## src/rtl/matrix_activation_engine_pkg.sv

```systemverilog
// Shared definitions for the activation engine: memory-op encodings,
// activation mode codes, cfg-word field positions, descriptor offsets,
// the decoded cfg payload and the engine state encoding.
package matrix_activation_engine_pkg;

    localparam int unsigned ADDR_W = 32;

    // Memory controller request encodings
    localparam logic [1:0] MEM_OP_NONE  = 2'b00;
    localparam logic [1:0] MEM_OP_READ  = 2'b01;
    localparam logic [1:0] MEM_OP_WRITE = 2'b11;

    // Activation modes (code 3 is reserved and behaves as pass-through)
    localparam logic [1:0] ACT_MODE_PASS  = 2'd0;
    localparam logic [1:0] ACT_MODE_RELU  = 2'd1;
    localparam logic [1:0] ACT_MODE_LEAKY = 2'd2;
    localparam logic [1:0] ACT_MODE_RSVD  = 2'd3;

    // Negative-side slope of leaky ReLU is 1/8
    localparam int unsigned LEAKY_SHIFT = 3;

    // cfg word field positions
    localparam int unsigned CFG_SHIFT_LSB = 0;
    localparam int unsigned CFG_SHIFT_W   = 5;
    localparam int unsigned CFG_MODE_LSB  = 8;
    localparam int unsigned CFG_MODE_W    = 2;
    localparam int unsigned CFG_SAT8_BIT  = 12;

    // Job descriptor word offsets from BASE_ADDR
    localparam int unsigned DESC_N    = 0;
    localparam int unsigned DESC_CFG  = 1;
    localparam int unsigned DESC_DST  = 2;
    localparam int unsigned DESC_DATA = 3;

    typedef struct packed {
        logic                   sat8;
        logic [CFG_MODE_W-1:0]  mode;
        logic [CFG_SHIFT_W-1:0] shift;
    } act_cfg_t;

    typedef enum logic [3:0] {
        S_IDLE,
        S_RD_N,
        S_RD_CFG,
        S_RD_DST,
        S_CHECK,
        S_RD_X,
        S_CALC,
        S_WR_Y,
        S_FIN
    } act_state_t;

endpackage

```

## src/rtl/matrix_activation_engine_act_datapath.sv

```systemverilog
// act_datapath: combinational element transform y = sat8?(f_mode(x) >>> s).
// Ports: cfg (decoded mode/shift/sat8), x (signed input word),
//        y_c (signed result word, combinational).
module act_datapath
    import matrix_activation_engine_pkg::*;
#(
    parameter int unsigned TYPE_BW = 32
) (
    input  act_cfg_t           cfg,
    input  logic [TYPE_BW-1:0] x,
    output logic [TYPE_BW-1:0] y_c
);

    localparam logic signed [TYPE_BW-1:0] SAT_HI = TYPE_BW'(127);
    localparam logic signed [TYPE_BW-1:0] SAT_LO = TYPE_BW'(-128);

    logic signed [TYPE_BW-1:0] xs;
    logic signed [TYPE_BW-1:0] a;
    logic signed [TYPE_BW-1:0] b;

    // Shifts only shrink magnitude, so no intermediate overflow is possible
    always_comb begin
        xs = x;
        a  = xs;
        case (cfg.mode)
            ACT_MODE_RELU:  a = xs[TYPE_BW-1] ? '0 : xs;
            ACT_MODE_LEAKY: a = xs[TYPE_BW-1] ? (xs >>> LEAKY_SHIFT) : xs;
            ACT_MODE_PASS,
            ACT_MODE_RSVD:  a = xs;
            default:        a = xs;
        endcase
        b = a >>> cfg.shift;
        if (cfg.sat8 && (b > SAT_HI)) begin
            y_c = SAT_HI;
        end else if (cfg.sat8 && (b < SAT_LO)) begin
            y_c = SAT_LO;
        end else begin
            y_c = b;
        end
    end

endmodule

```

## src/rtl/matrix_activation_engine.sv

```systemverilog
// matrix_activation_engine: reads a job descriptor and N input words from
// shared SRAM, applies ReLU/leaky-ReLU, arithmetic right shift and optional
// int8 saturation, and writes N results back. One memory request at a time.
// Ports: clk, reset (sync, active-low), enable/done (control unit handshake),
//        addr_o/data_o/mem_operation (request), data_i/mem_opdone (response).
// Optional: ACT_PERF_CNT_EN adds cycles_o, busy-cycle counter of the last job.
module matrix_activation_engine
    import matrix_activation_engine_pkg::*;
#(
    parameter int unsigned TYPE_BW   = 32,
    parameter int unsigned BASE_ADDR = 0,
    parameter int unsigned MAX_N     = 200
) (
    input  logic               clk,
    input  logic               reset,
    input  logic               enable,
    output logic               done,
    output logic [ADDR_W-1:0]  addr_o,
    input  logic [TYPE_BW-1:0] data_i,
    output logic [TYPE_BW-1:0] data_o,
    input  logic               mem_opdone,
    output logic [1:0]         mem_operation
`ifdef ACT_PERF_CNT_EN
    ,
    output logic [31:0]        cycles_o
`endif
);

    act_state_t         state_q;
    act_cfg_t           cfg_q;
    logic [TYPE_BW-1:0] n_q;
    logic [TYPE_BW-1:0] dst_q;
    logic [TYPE_BW-1:0] idx_q;
    logic [TYPE_BW-1:0] x_q;
    logic [TYPE_BW-1:0] y_c;
    logic [TYPE_BW-1:0] idx_nxt;
    logic               req_busy;
    logic               active;

    assign req_busy = (mem_operation != MEM_OP_NONE);
    assign active   = (state_q != S_IDLE) && (state_q != S_FIN);
    assign idx_nxt  = idx_q + TYPE_BW'(1);

    act_datapath #(.TYPE_BW(TYPE_BW)) u_datapath (
        .cfg (cfg_q),
        .x   (x_q),
        .y_c (y_c)
    );

    // Main FSM. A request is issued only when no request is outstanding;
    // completion clears mem_operation, so each new request is preceded by
    // at least one idle cycle after mem_opdone.
    always_ff @(posedge clk) begin
        if (!reset) begin
            state_q       <= S_IDLE;
            done          <= 1'b0;
            addr_o        <= '0;
            data_o        <= '0;
            mem_operation <= MEM_OP_NONE;
            cfg_q         <= '0;
            n_q           <= '0;
            dst_q         <= '0;
            idx_q         <= '0;
            x_q           <= '0;
        end else if (active && !enable) begin
            // Abort takes priority over a simultaneous completion
            state_q       <= S_IDLE;
            done          <= 1'b0;
            mem_operation <= MEM_OP_NONE;
        end else begin
            case (state_q)
                S_IDLE: begin
                    done <= 1'b0;
                    if (enable) begin
                        state_q <= S_RD_N;
                    end
                end
                S_RD_N: begin
                    if (!req_busy) begin
                        mem_operation <= MEM_OP_READ;
                        addr_o        <= ADDR_W'(BASE_ADDR + DESC_N);
                    end else if (mem_opdone) begin
                        mem_operation <= MEM_OP_NONE;
                        n_q           <= data_i;
                        state_q       <= S_RD_CFG;
                    end
                end
                S_RD_CFG: begin
                    if (!req_busy) begin
                        mem_operation <= MEM_OP_READ;
                        addr_o        <= ADDR_W'(BASE_ADDR + DESC_CFG);
                    end else if (mem_opdone) begin
                        mem_operation <= MEM_OP_NONE;
                        cfg_q.shift   <= data_i[CFG_SHIFT_LSB +: CFG_SHIFT_W];
                        cfg_q.mode    <= data_i[CFG_MODE_LSB +: CFG_MODE_W];
                        cfg_q.sat8    <= data_i[CFG_SAT8_BIT];
                        state_q       <= S_RD_DST;
                    end
                end
                S_RD_DST: begin
                    if (!req_busy) begin
                        mem_operation <= MEM_OP_READ;
                        addr_o        <= ADDR_W'(BASE_ADDR + DESC_DST);
                    end else if (mem_opdone) begin
                        mem_operation <= MEM_OP_NONE;
                        dst_q         <= data_i;
                        state_q       <= S_CHECK;
                    end
                end
                S_CHECK: begin
                    if ((n_q == '0) || (n_q > TYPE_BW'(MAX_N))) begin
                        done    <= 1'b1;
                        state_q <= S_FIN;
                    end else begin
                        idx_q   <= '0;
                        state_q <= S_RD_X;
                    end
                end
                S_RD_X: begin
                    if (!req_busy) begin
                        mem_operation <= MEM_OP_READ;
                        addr_o        <= ADDR_W'(BASE_ADDR + DESC_DATA) + ADDR_W'(idx_q);
                    end else if (mem_opdone) begin
                        mem_operation <= MEM_OP_NONE;
                        x_q           <= data_i;
                        state_q       <= S_CALC;
                    end
                end
                S_CALC: begin
                    data_o  <= y_c;
                    state_q <= S_WR_Y;
                end
                S_WR_Y: begin
                    if (!req_busy) begin
                        mem_operation <= MEM_OP_WRITE;
                        addr_o        <= ADDR_W'(dst_q) + ADDR_W'(idx_q);
                    end else if (mem_opdone) begin
                        mem_operation <= MEM_OP_NONE;
                        idx_q         <= idx_nxt;
                        if (idx_nxt == n_q) begin
                            done    <= 1'b1;
                            state_q <= S_FIN;
                        end else begin
                            state_q <= S_RD_X;
                        end
                    end
                end
                S_FIN: begin
                    if (!enable) begin
                        done    <= 1'b0;
                        state_q <= S_IDLE;
                    end else begin
                        done <= 1'b1;
                    end
                end
                default: begin
                    state_q       <= S_IDLE;
                    mem_operation <= MEM_OP_NONE;
                end
            endcase
        end
    end

`ifdef ACT_PERF_CNT_EN
    // Busy-cycle counter: cleared on start, counts every non-IDLE/FIN cycle
    always_ff @(posedge clk) begin
        if (!reset) begin
            cycles_o <= '0;
        end else if ((state_q == S_IDLE) && enable) begin
            cycles_o <= '0;
        end else if (active && (cycles_o != 32'hFFFF_FFFF)) begin
            cycles_o <= cycles_o + 32'd1;
        end
    end
`endif

endmodule
```

## config.mk

```make
export PLATFORM = ihp-sg13g2
export DESIGN_NAME = matrix_activation_engine
export DESIGN_NICKNAME = d
export VERILOG_FILES = /design/src/rtl/matrix_activation_engine_pkg.sv /design/src/rtl/matrix_activation_engine_act_datapath.sv /design/src/rtl/matrix_activation_engine.sv
export SDC_FILE = /design/constraint.sdc
export NUM_CORES = 1
export LEC_CHECK = 0
export ABC_AREA = 1
export BUFFER_PORTS_ARGS = -buffer_cell sg13g2_buf_2
export CAP_MARGIN = 20
export CORE_MARGIN = 24
export CORE_UTILIZATION = 55
export DETAILED_ROUTE_END_ITERATION = 10
export PLACE_DENSITY = 0.84
export SKIP_LAST_GASP = 1
export SLEW_MARGIN = 20
export SYNTH_ARGS = -nofsm -noshare
export SYNTH_HDL_FRONTEND = slang
export SYNTH_HIERARCHICAL = 1
export SYNTH_SLANG_ARGS = --single-unit
```

## constraint.sdc

```tcl
create_clock -name clk -period 6.85 [get_ports clk]
set_clock_uncertainty 0.2 [all_clocks]
set_input_delay 0.685 -clock clk [delete_from_list [all_inputs] [get_ports clk]]
set_output_delay 0.685 -clock clk [all_outputs]
set_load 0.05 [all_outputs]
```

==> results.tsv, run 1 <==
metric	value	unit
status	complete, no violations	
ys_seq_area_share	40.05	%
yosysMostFrequentCell	nand3_1	
ctsHoldBuffers	0	
synth_ff_type	dfrbpq_1	
crit_slowest_cell	nand3_1	
finalPower	3.120	mW
ys_types	35	
taps	0	
via_per_inst	6.022	
use_metal2	25.29	%
synth_commonest_cells	253 x nand3_1, 237 x a21oi_1, 224 x inv_1, 216 x nand2_1, 207 x dfrbpq_1	
report.final.slew_viol_count	0	
gr-usage-metal4	0.1506	%
grt_antenna_before_repair	0	
cp-start-kind	flip-flop	
worst_pin_slew	785.1	ps
cts_tree	done	
worstPathArrival	3940	ps
crit_fanout	5	
cpPeakStageDelay	240	ps
die_y	262.6	µm
row_count	56	
grt_use_total	10.23	%
cts_buffer_depth	3	
utilization	63.77	%
postCtsSetupBuffers	0	
fmax	252.2	MHz
relSlewSlack	68.69	%
diodes	0	
globalplace.congestion	0.5279	
yosys_register_bits	207	
finalSetupTns	0	ps
finalCriticalPeriod	3965	ps
worst_setup_path_end_kind	flip-flop	
hold_path_class	flip-flop to flip-flop	
drtAntennaViolNets	0	
start_util	55.75	%
irDropWorstVdd	4926	µV
crit_required	6830	ps
final_area	28970	µm²
drive_gt1_share	12.17	%
grt_overflow_total	0	
grt_start_max_net_pins	9	
cts_root_buffer	buf_8	
clk_latency	320	ps
power_density	107.7	nW/µm²
final-hold-violation-count	0	
clk_pin_slew	30	ps
netlist_area	25320	µm²
syn_area_per_cell	13.28	µm²
vias	13750	
fill_cells	2405	
place_area	27570	µm²
die_x	262.6	µm
dp_hpwl	44250	µm
cap_violations	0	
cpMostUsedCell	nor2_2	
first_global_vias	13480	
route.detailed.drc	0	
port_buffers	102	
grtUsagemetal3	16.40	%
htreeDepth	2	
synth.area.top_cells	dfrbpq_1 40%, nand3_1 9.1%, a21oi_1 8.5%	
cts-buffers-inserted	31	
min_period_over_period	57.89	%
yosysTopAreaCellShare	40.05	%
grt_pass1_wl	86340	µm
syn_to_final_growth	14.39	%
drv_fanout	0	
fp.coreArea	45420	µm²
cts_resized	0	
clock_sinks	207	
synth_largest_area_cell	dfrbpq_1	
drt_wl_total	54530	µm
wl_per_cell	23.87	µm
firstDrtPassIters	5	
path_class	flip-flop to flip-flop	
setup_viol	0	
first_iter_violations	969	
syn_inst	1907	
ios	103	
rsz0062_at_grt	no	
die-area	68940	µm²
yosys_warnings	4	
nets	2319	
leakage	1169	nW
top_usage_layer	Metal2	
-- through the flow --
step | worst slack [ps] | hold WS, ps | std cells
4_1_cts | 2941 | 88.24 | 2284
3_5_place_dp | 2996 | 79.16 | 2250
6_report | 2885 | 83.31 | 2284
5_1_grt | 2612 | 99.13 | 2284
3_3_place_gp | 3234 | 75.35 | 2250
2_1_floorplan | 3601 | 63.90 | 2113
-- path summary, 6_finish.rpt --
path                                  from          to  slack (ps)  cells after the start
worst max-delay path              idx_q[0]        done        2880                     37
worst min-delay path            data_o[17]  data_o[17]          80                      2
worst max register to register    idx_q[0]        done        2880                     37
worst min register to register  data_o[17]  data_o[17]          80                      2
-- flip-flops by register name, indices dropped and copies added (netlist names) --
signal	flops
done	1
n_q	32
data_o	32
idx_q	32
dst_q	32
cfg_q	8
mem_operation	2
x_q	32
state_q	4
addr_o	32
-- cells in the final DEF (no fill, tap or decap), types with 9 or more instances in the layout --
cell type  count
a21oi_2       33
nand2_1      216
nor2_2        25
buf_2        102
nand4_1        9
a22oi_1       32
buf_1        154
inv_2         13
a21oi_1      237
nand2_2       57
xnor2_1       63
buf_16        28
inv_1        225
nand2b_1      18
nor2b_1       14
dfrbpq_1     207
o21ai_1      191
nor2_1       103
tiehi        207
xor2_1         9
nand3_1      253
nor3_1        41
-- where the power goes --
| part | switching (mW) | internal, mW |
|---|---|---|
| Sequential | 0.0216 | 1.70 |
| Clock | 0.365 | 0.644 |
| Combinational | 0.275 | 0.116 |
-- final cells by class --
cell class / count / area [µm²] / area share (%)
sequential: 207 / 10140 / 35.01
inverter: 242 / 1392 / 4.805
clock buffer: 33 / 1388 / 4.792
timing repair buffer: 256 / 2043 / 7.053
tie: 207 / 1502 / 5.187
clock inverter: 1 / 5.443 / 0.01879
multi-input combinational: 1338 / 12490 / 43.13
-- per-layer routing --
layer,wire length [µm],up-vias
Metal3,24260,424
Metal1,-,7050
Metal5,0,-
Metal4,2330,0
Metal2,27940,6280
-- logic make-up after synthesis --
kind of cell,count (synthesis),synth area share (%)
AO/OA/AOI/OAI,500,18.95
XOR/XNOR,72,4.127
buffers and inverters,361,10.58
flip-flops,207,40.05
multiplexers,3,0.2150
other,1,0.02866
AND/OR/NAND/NOR,763,26.05
-- critical path: cells and delay by family (launching register included) --
| family | cells | cell delay [ps] |
|---|---|---|
| AO/OA/AOI/OAI | 1 | 60 |
| XOR/XNOR | 2 | 260 |
| buffers and inverters | 2 | 100 |
| flip-flops | 1 | 230 |
| AND/OR/NAND/NOR | 32 | 2990 |
Power figures use the tool's default switching activity.
==> inputs of run 2 (changes only) <==
==> constraint.sdc (replaced) <==
create_clock -name clk -period 3.8 [get_ports clk]
set_clock_uncertainty 0.2 [all_clocks]
set_input_delay 0.38 -clock clk [delete_from_list [all_inputs] [get_ports clk]]
set_output_delay 0.38 -clock clk [all_outputs]
set_load 0.05 [all_outputs]
==> run 2 against run 1 <==
- the flow now finishes with violations (negative setup slack)
- cell count up 1.4%
- routed wire length shrank 0.93%
- sequential power grew 80%
- sequential share of layout area decreased by 0.31 points
- largest cell class unchanged
- power up 80%
- worst hold slack got worse by 13 ps
- fmax increased by 2.4%
- global-route usage shrank 0.17 points
- non-clock buffer count increased by 32
==> results.tsv, run 2 (same netlist as run 1, synthesis figures left out) <==
metric	value	unit	change
clk_latency	310	ps	about the same
cts_buffer_depth	3		unchanged
fp.coreArea	45420	µm²	unchanged
cp-start-kind	flip-flop		
reg2reg_depth	36		-2.7%
worst_setup_path_end_kind	flip-flop		
use_metal2	25.11	%	-0.18 points
clock_sinks	207		unchanged
rrSetupSlack	-70	ps	-2960 ps
start_util	55.75	%	unchanged
wl_per_cell	23.32	µm	-2.3%
finalPower	5.617	mW	+80%
cts_root_buffer	buf_8		
finalCriticalPeriod	3872	ps	-93.25 ps
holdPathEnd	x_q[16]		
min_from	data_i[16]		
drv_fanout	0		unchanged
port_buffers	102		unchanged
die-area	68940	µm²	unchanged
drive_gt1_share	12.65	%	+0.48 points
final-hold-violation-count	0		unchanged
vias	13960		+1.5%
path_class	flip-flop to flip-flop		
cts_tree	done		
status	complete, but fails checks		
rsz0062_at_grt	yes		
globalplace.congestion	0.5342		+1.2%
diodes	0		unchanged
grt_pass1_wl	85230	µm	-1.3%
fin_ws	-72.14	ps	-2957 ps
hold_path_class	input pin to flip-flop		
worstPathArrival	3860	ps	-80 ps
dp.cells	2256		+0.27%
crit_slowest_cell	nand3_1		
firstDrtPassIters	5		unchanged
power_density	192.0	nW/µm²	+78%
row_count	56		unchanged
regArea	10150	µm²	+0.11%
ios	103		unchanged
final_area	29250	µm²	+0.99%
final_cells	2316		+1.4%
hold_depth	3		+1
gr-usage-metal4	0.2259	%	+0.075 points
route.detailed.drc	0		unchanged
r2r-end	done		
top_usage_layer	Metal2		
grt_start_max_net_pins	9		unchanged
fill_cells	2353		-2.2%
final_cell_mix	253 x nand3_1, 236 x a21oi_1, 225 x inv_1		
min_period_over_period	101.9	%	+44 points
cap_violations	0		unchanged
die_x	262.6	µm	unchanged
syn_to_final_growth	15.52	%	
clk_pin_slew	30	ps	about the same
report.final.slew_viol_count	0		unchanged
cpPeakStageDelay	210	ps	-30 ps
utilization	64.41	%	+0.63 points
irDropWorstVdd	6262	µV	+27%
worst_pin_slew	801.4	ps	+16.33 ps
grt_overflow_total	0		unchanged
nets	2351		+1.4%
first_iter_violations	1008		+4.0%
die_y	262.6	µm	unchanged
violations	negative setup slack		
setup_viol	3		+3
first_global_vias	13460		-0.17%
relSlewSlack	68.04	%	-0.65 points
ctsHoldBuffers	0		unchanged
drtAntennaViolNets	0		unchanged
place_area	27620	µm²	+0.17%
drt_wl_total	54020	µm	-0.93%
dp_hpwl	43610	µm	-1.4%
final_common_cell	nand3_1		
crit_start	idx_q[0]		
grt_use_total	10.05	%	-0.17 points
fmax	258.3	MHz	+2.4%
htreeDepth	2		unchanged
crit_required	3790	ps	-3040 ps
leakage	1164	nW	-0.40%
taps	0		unchanged
grt_antenna_before_repair	0		unchanged
multi_input_area	12520	µm²	+0.19%
grtUsagemetal3	15.85	%	-0.54 points
crit_fanout	5		unchanged
via_per_inst	6.029		+0.12%
rr_startpoint	idx_q[0]		
cts-buffers-inserted	31		unchanged
[run 2: cell count changes in the layout (fill, tap and decap cells not counted), sizes merged]
cell  before  now
buf      289  321
[run 2: where the power goes]
group          switching [mW]  internal [mW]
sequential             0.0401           3.06
clock                   0.652           1.16
combinational           0.490          0.212
[run 2: final cells by class]
type	count	share of cell area [%]
inverters	242	4.757
tie cells	207	5.136
repair buffers	288	7.846
clock inverters	1	0.01861
multi-input cells	1338	42.79
flip-flops and latches	207	34.70
clock buffers	33	4.745
[run 2: per-layer routing]
metal / routed length (µm) / vias to the layer above
Metal3: 23690 / 505
Metal1: - / 7120
Metal2: 27610 / 6332
Metal4: 2701 / 6
Metal5: 13 / -
[run 2: timing repair]
item	4_1_cts	5_1_grt
hold endpoints to repair	0	0
setup buffers	0	26
endpoints found under the setup margin	0	9
resized for setup	0	14
[run 2: how the worst max path moves through the flow]
| stage | cells past startpoint | slack, ps | endpoint |
|---|---|---|---|
| global route | 36 | -280 | done |
| detailed placement | 35 | 70 | done |
| global placement | 37 | 170 | done |
| finish | 36 | -70 | done |
| CTS | 35 | 10 | done |
| floorplan | 38 | 550 | done |
[run 2: metrics by stage]
stage	hold slack (ps)	worst slack, ps	TNS [ps]
finish	70.58	-72.14	-100.5
detailed placement	79.66	66.14	0
floorplan	63.90	551.1	0
global route	58.67	-278.5	-1054
global placement	76.37	165.1	0
CTS	56.37	12.51	0
[run 2: critical path: cells and delay by family, from the launching register on]
family / cells / cell delay, ps
AND/OR/NAND/NOR: 31 / 2940
XOR/XNOR: 2 / 280
flip-flops: 1 / 200
buffers and inverters: 2 / 90
AO/OA/AOI/OAI: 1 / 50
==> inputs of run 3 (changes only) <==
--- a/config.mk
+++ b/config.mk
@@ -12,6 +12,7 @@
 export CORE_UTILIZATION = 55
 export DETAILED_ROUTE_END_ITERATION = 10
 export PLACE_DENSITY = 0.84
+export SETUP_SLACK_MARGIN = 0.3
 export SKIP_LAST_GASP = 1
 export SLEW_MARGIN = 20
 export SYNTH_ARGS = -nofsm -noshare
==> run 3 against run 2 <==
- the flow still finishes with violations (negative setup slack)
- routed wire length increased by 4.8%
- sequential share of layout area decreased by 0.71 points
- via count increased by 3.5%
- critical path depth increased by 2
- non-clock buffer count increased by 63
- clock power about the same
- cell area increased by 2.1%
- fmax decreased by 2.2%
- core utilization increased by 1.4 points
- first-iteration DRC count increased by 15%
- critical endpoint unchanged
- highest routed layer unchanged
==> results.tsv, run 3 (same netlist as run 1, synthesis figures left out) <==
metric	value	unit	change
route.detailed.drc	0		unchanged
final_common_cell	nand3_1		
grtUsagemetal3	16.00	%	+0.14 points
place_area	27620	µm²	unchanged
drive_gt1_share	13.87	%	+1.2 points
rsz0062_at_grt	yes		
grt_use_total	10.33	%	+0.28 points
clock_sinks	207		unchanged
worst_setup_path_end_kind	flip-flop		
taps	0		unchanged
crit_slowest_cell	nand3_1		
leakage	1141	nW	-2.0%
globalplace.congestion	0.5342		unchanged
die-area	68940	µm²	unchanged
nets	2414		+2.7%
fmax	252.6	MHz	-2.2%
cpMostUsedCell	nor2_2		
syn_to_final_growth	17.96	%	
pre_cts_ws	66.14	ps	unchanged
cts-buffers-inserted	31		unchanged
die_y	262.6	µm	unchanged
crit_fanout	3		-2
diodes	0		unchanged
irDropWorstVdd	6274	µV	+0.19%
min_period_over_period	104.2	%	+2.3 points
htreeDepth	2		unchanged
firstDrtPassIters	5		unchanged
violations	negative setup slack		
clk_pin_slew	30	ps	about the same
hold_slack	70.69	ps	+0.1126 ps
fin_ws	-159.2	ps	-87.08 ps
drv_fanout	0		unchanged
worst_pin_slew	861.3	ps	+59.91 ps
cpPeakStageDelay	210	ps	about the same
path_class	flip-flop to flip-flop		
die_x	262.6	µm	unchanged
start_util	55.75	%	unchanged
cts_root_buffer	buf_8		
grt_overflow_total	0		unchanged
clk_latency	300	ps	about the same
setup_viol	5		+2
relSlewSlack	65.65	%	-2.4 points
wl_metal2	28950	µm	+4.9%
hold_path_class	input pin to flip-flop		
cp-start-kind	flip-flop		
final_cell_mix	253 x nand3_1, 242 x buf_1, 236 x a21oi_1		
dp_hpwl	43610	µm	unchanged
wl_per_cell	23.81	µm	+2.1%
grt_antenna_before_repair	0		unchanged
port_buffers	102		unchanged
top_usage_layer	Metal2		
report.final.slew_viol_count	0		unchanged
cts_buffer_depth	3		unchanged
drt_wl_total	56630	µm	+4.8%
status	complete, but fails checks		
worstPathArrival	3950	ps	+90 ps
route.metal3.wl	24150	µm	+1.9%
crit_required	3790	ps	about the same
finalCriticalPeriod	3959	ps	+87.08 ps
final_area	29870	µm²	+2.1%
cap_violations	0		unchanged
row_count	56		unchanged
use_metal2	25.98	%	+0.87 points
drtAntennaViolNets	0		unchanged
gr-usage-metal4	0.4268	%	+0.20 points
vias	14450		+3.5%
via_per_inst	6.073		+0.73%
grt_pass1_wl	87340	µm	+2.5%
grt_start_max_net_pins	9		unchanged
wl_metal4	3521	µm	+30%
first_iter_violations	1163		+15%
cts_tree	done		
fp.coreArea	45420	µm²	unchanged
final-hold-violation-count	0		unchanged
first_global_vias	13710		+1.9%
ios	103		unchanged
power_density	188.8	nW/µm²	-1.7%
[run 3: cell count changes in the layout (fill, tap and decap cells not counted), moves of 3 or more]
cell	previous run	this run
nand2_2	62	88
nand2_1	211	185
buf_2	104	107
buf_1	183	242
nor3_1	41	37
nor3_2	3	7
[run 3: repair_timing]
| action | in CTS | in global routing |
|---|---|---|
| setup endpoints to repair | 7 | 13 |
| hold buffers | 0 | 0 |
| gates resized for setup | 9 | 41 |
| setup buffers | 46 | 43 |
| hold endpoints to repair | 0 | 0 |
| pin swaps | 12 | 24 |
[run 3: report_power, final]
| part | total, mW | switching [mW] | internal (mW) |
|---|---|---|---|
| registers | 3.10 | 0.0375 | 3.06 |
| clock network | 1.81 | 0.649 | 1.16 |
| logic | 0.728 | 0.506 | 0.222 |
[run 3: area by class of cell]
cell class / count / area, µm²
Clock buffer: 33 / 1388
Clock inverter: 1 / 5.443
Fill cell: 2275 / 15550
Inverter: 242 / 1392
Multi-Input combinational cell: 1338 / 12660
Sequential cell: 207 / 10150
Tie cell: 207 / 1502
Timing Repair Buffer: 351 / 2765
[run 3: stage by stage]
step | instances | util (%) | power (mW) | setup TNS, ps
2_1_floorplan | 2113 | - | 3.611 | 0
3_3_place_gp | 2256 | 60.81 | 3.782 | 0
3_5_place_dp | 2256 | 60.81 | 3.801 | 0
4_1_cts | 2336 | 64.71 | 5.604 | 0
5_1_grt | 2379 | 65.76 | 5.802 | -1520
6_report | 2379 | 65.76 | 5.638 | -534.7
[run 3: path summary, 6_finish.rpt]
kind,from,end,slack (ps),cells after the start
min,data_i[29],x_q[29],70,3
max,idx_q[0],done,-160,38
max reg2reg,idx_q[0],done,-160,38
min reg2reg,data_o[23],data_o[23],80,2
[run 3: routing by layer]
layer	share of wire, %	up-vias
Metal5	0.019	-
Metal4	6.2	2
Metal3	43	618
Metal2	51	6581
Metal1	-	7246
[run 3: worst max-delay path: cells and delay by family (launching register included)]
family	cells	cell delay (ps)
AOI/OAI and AO/OA	1	80
DFF	1	190
xor gates and xnor gates	2	260
buffers and inverters	6	470
and+or+nand+nor	29	2630
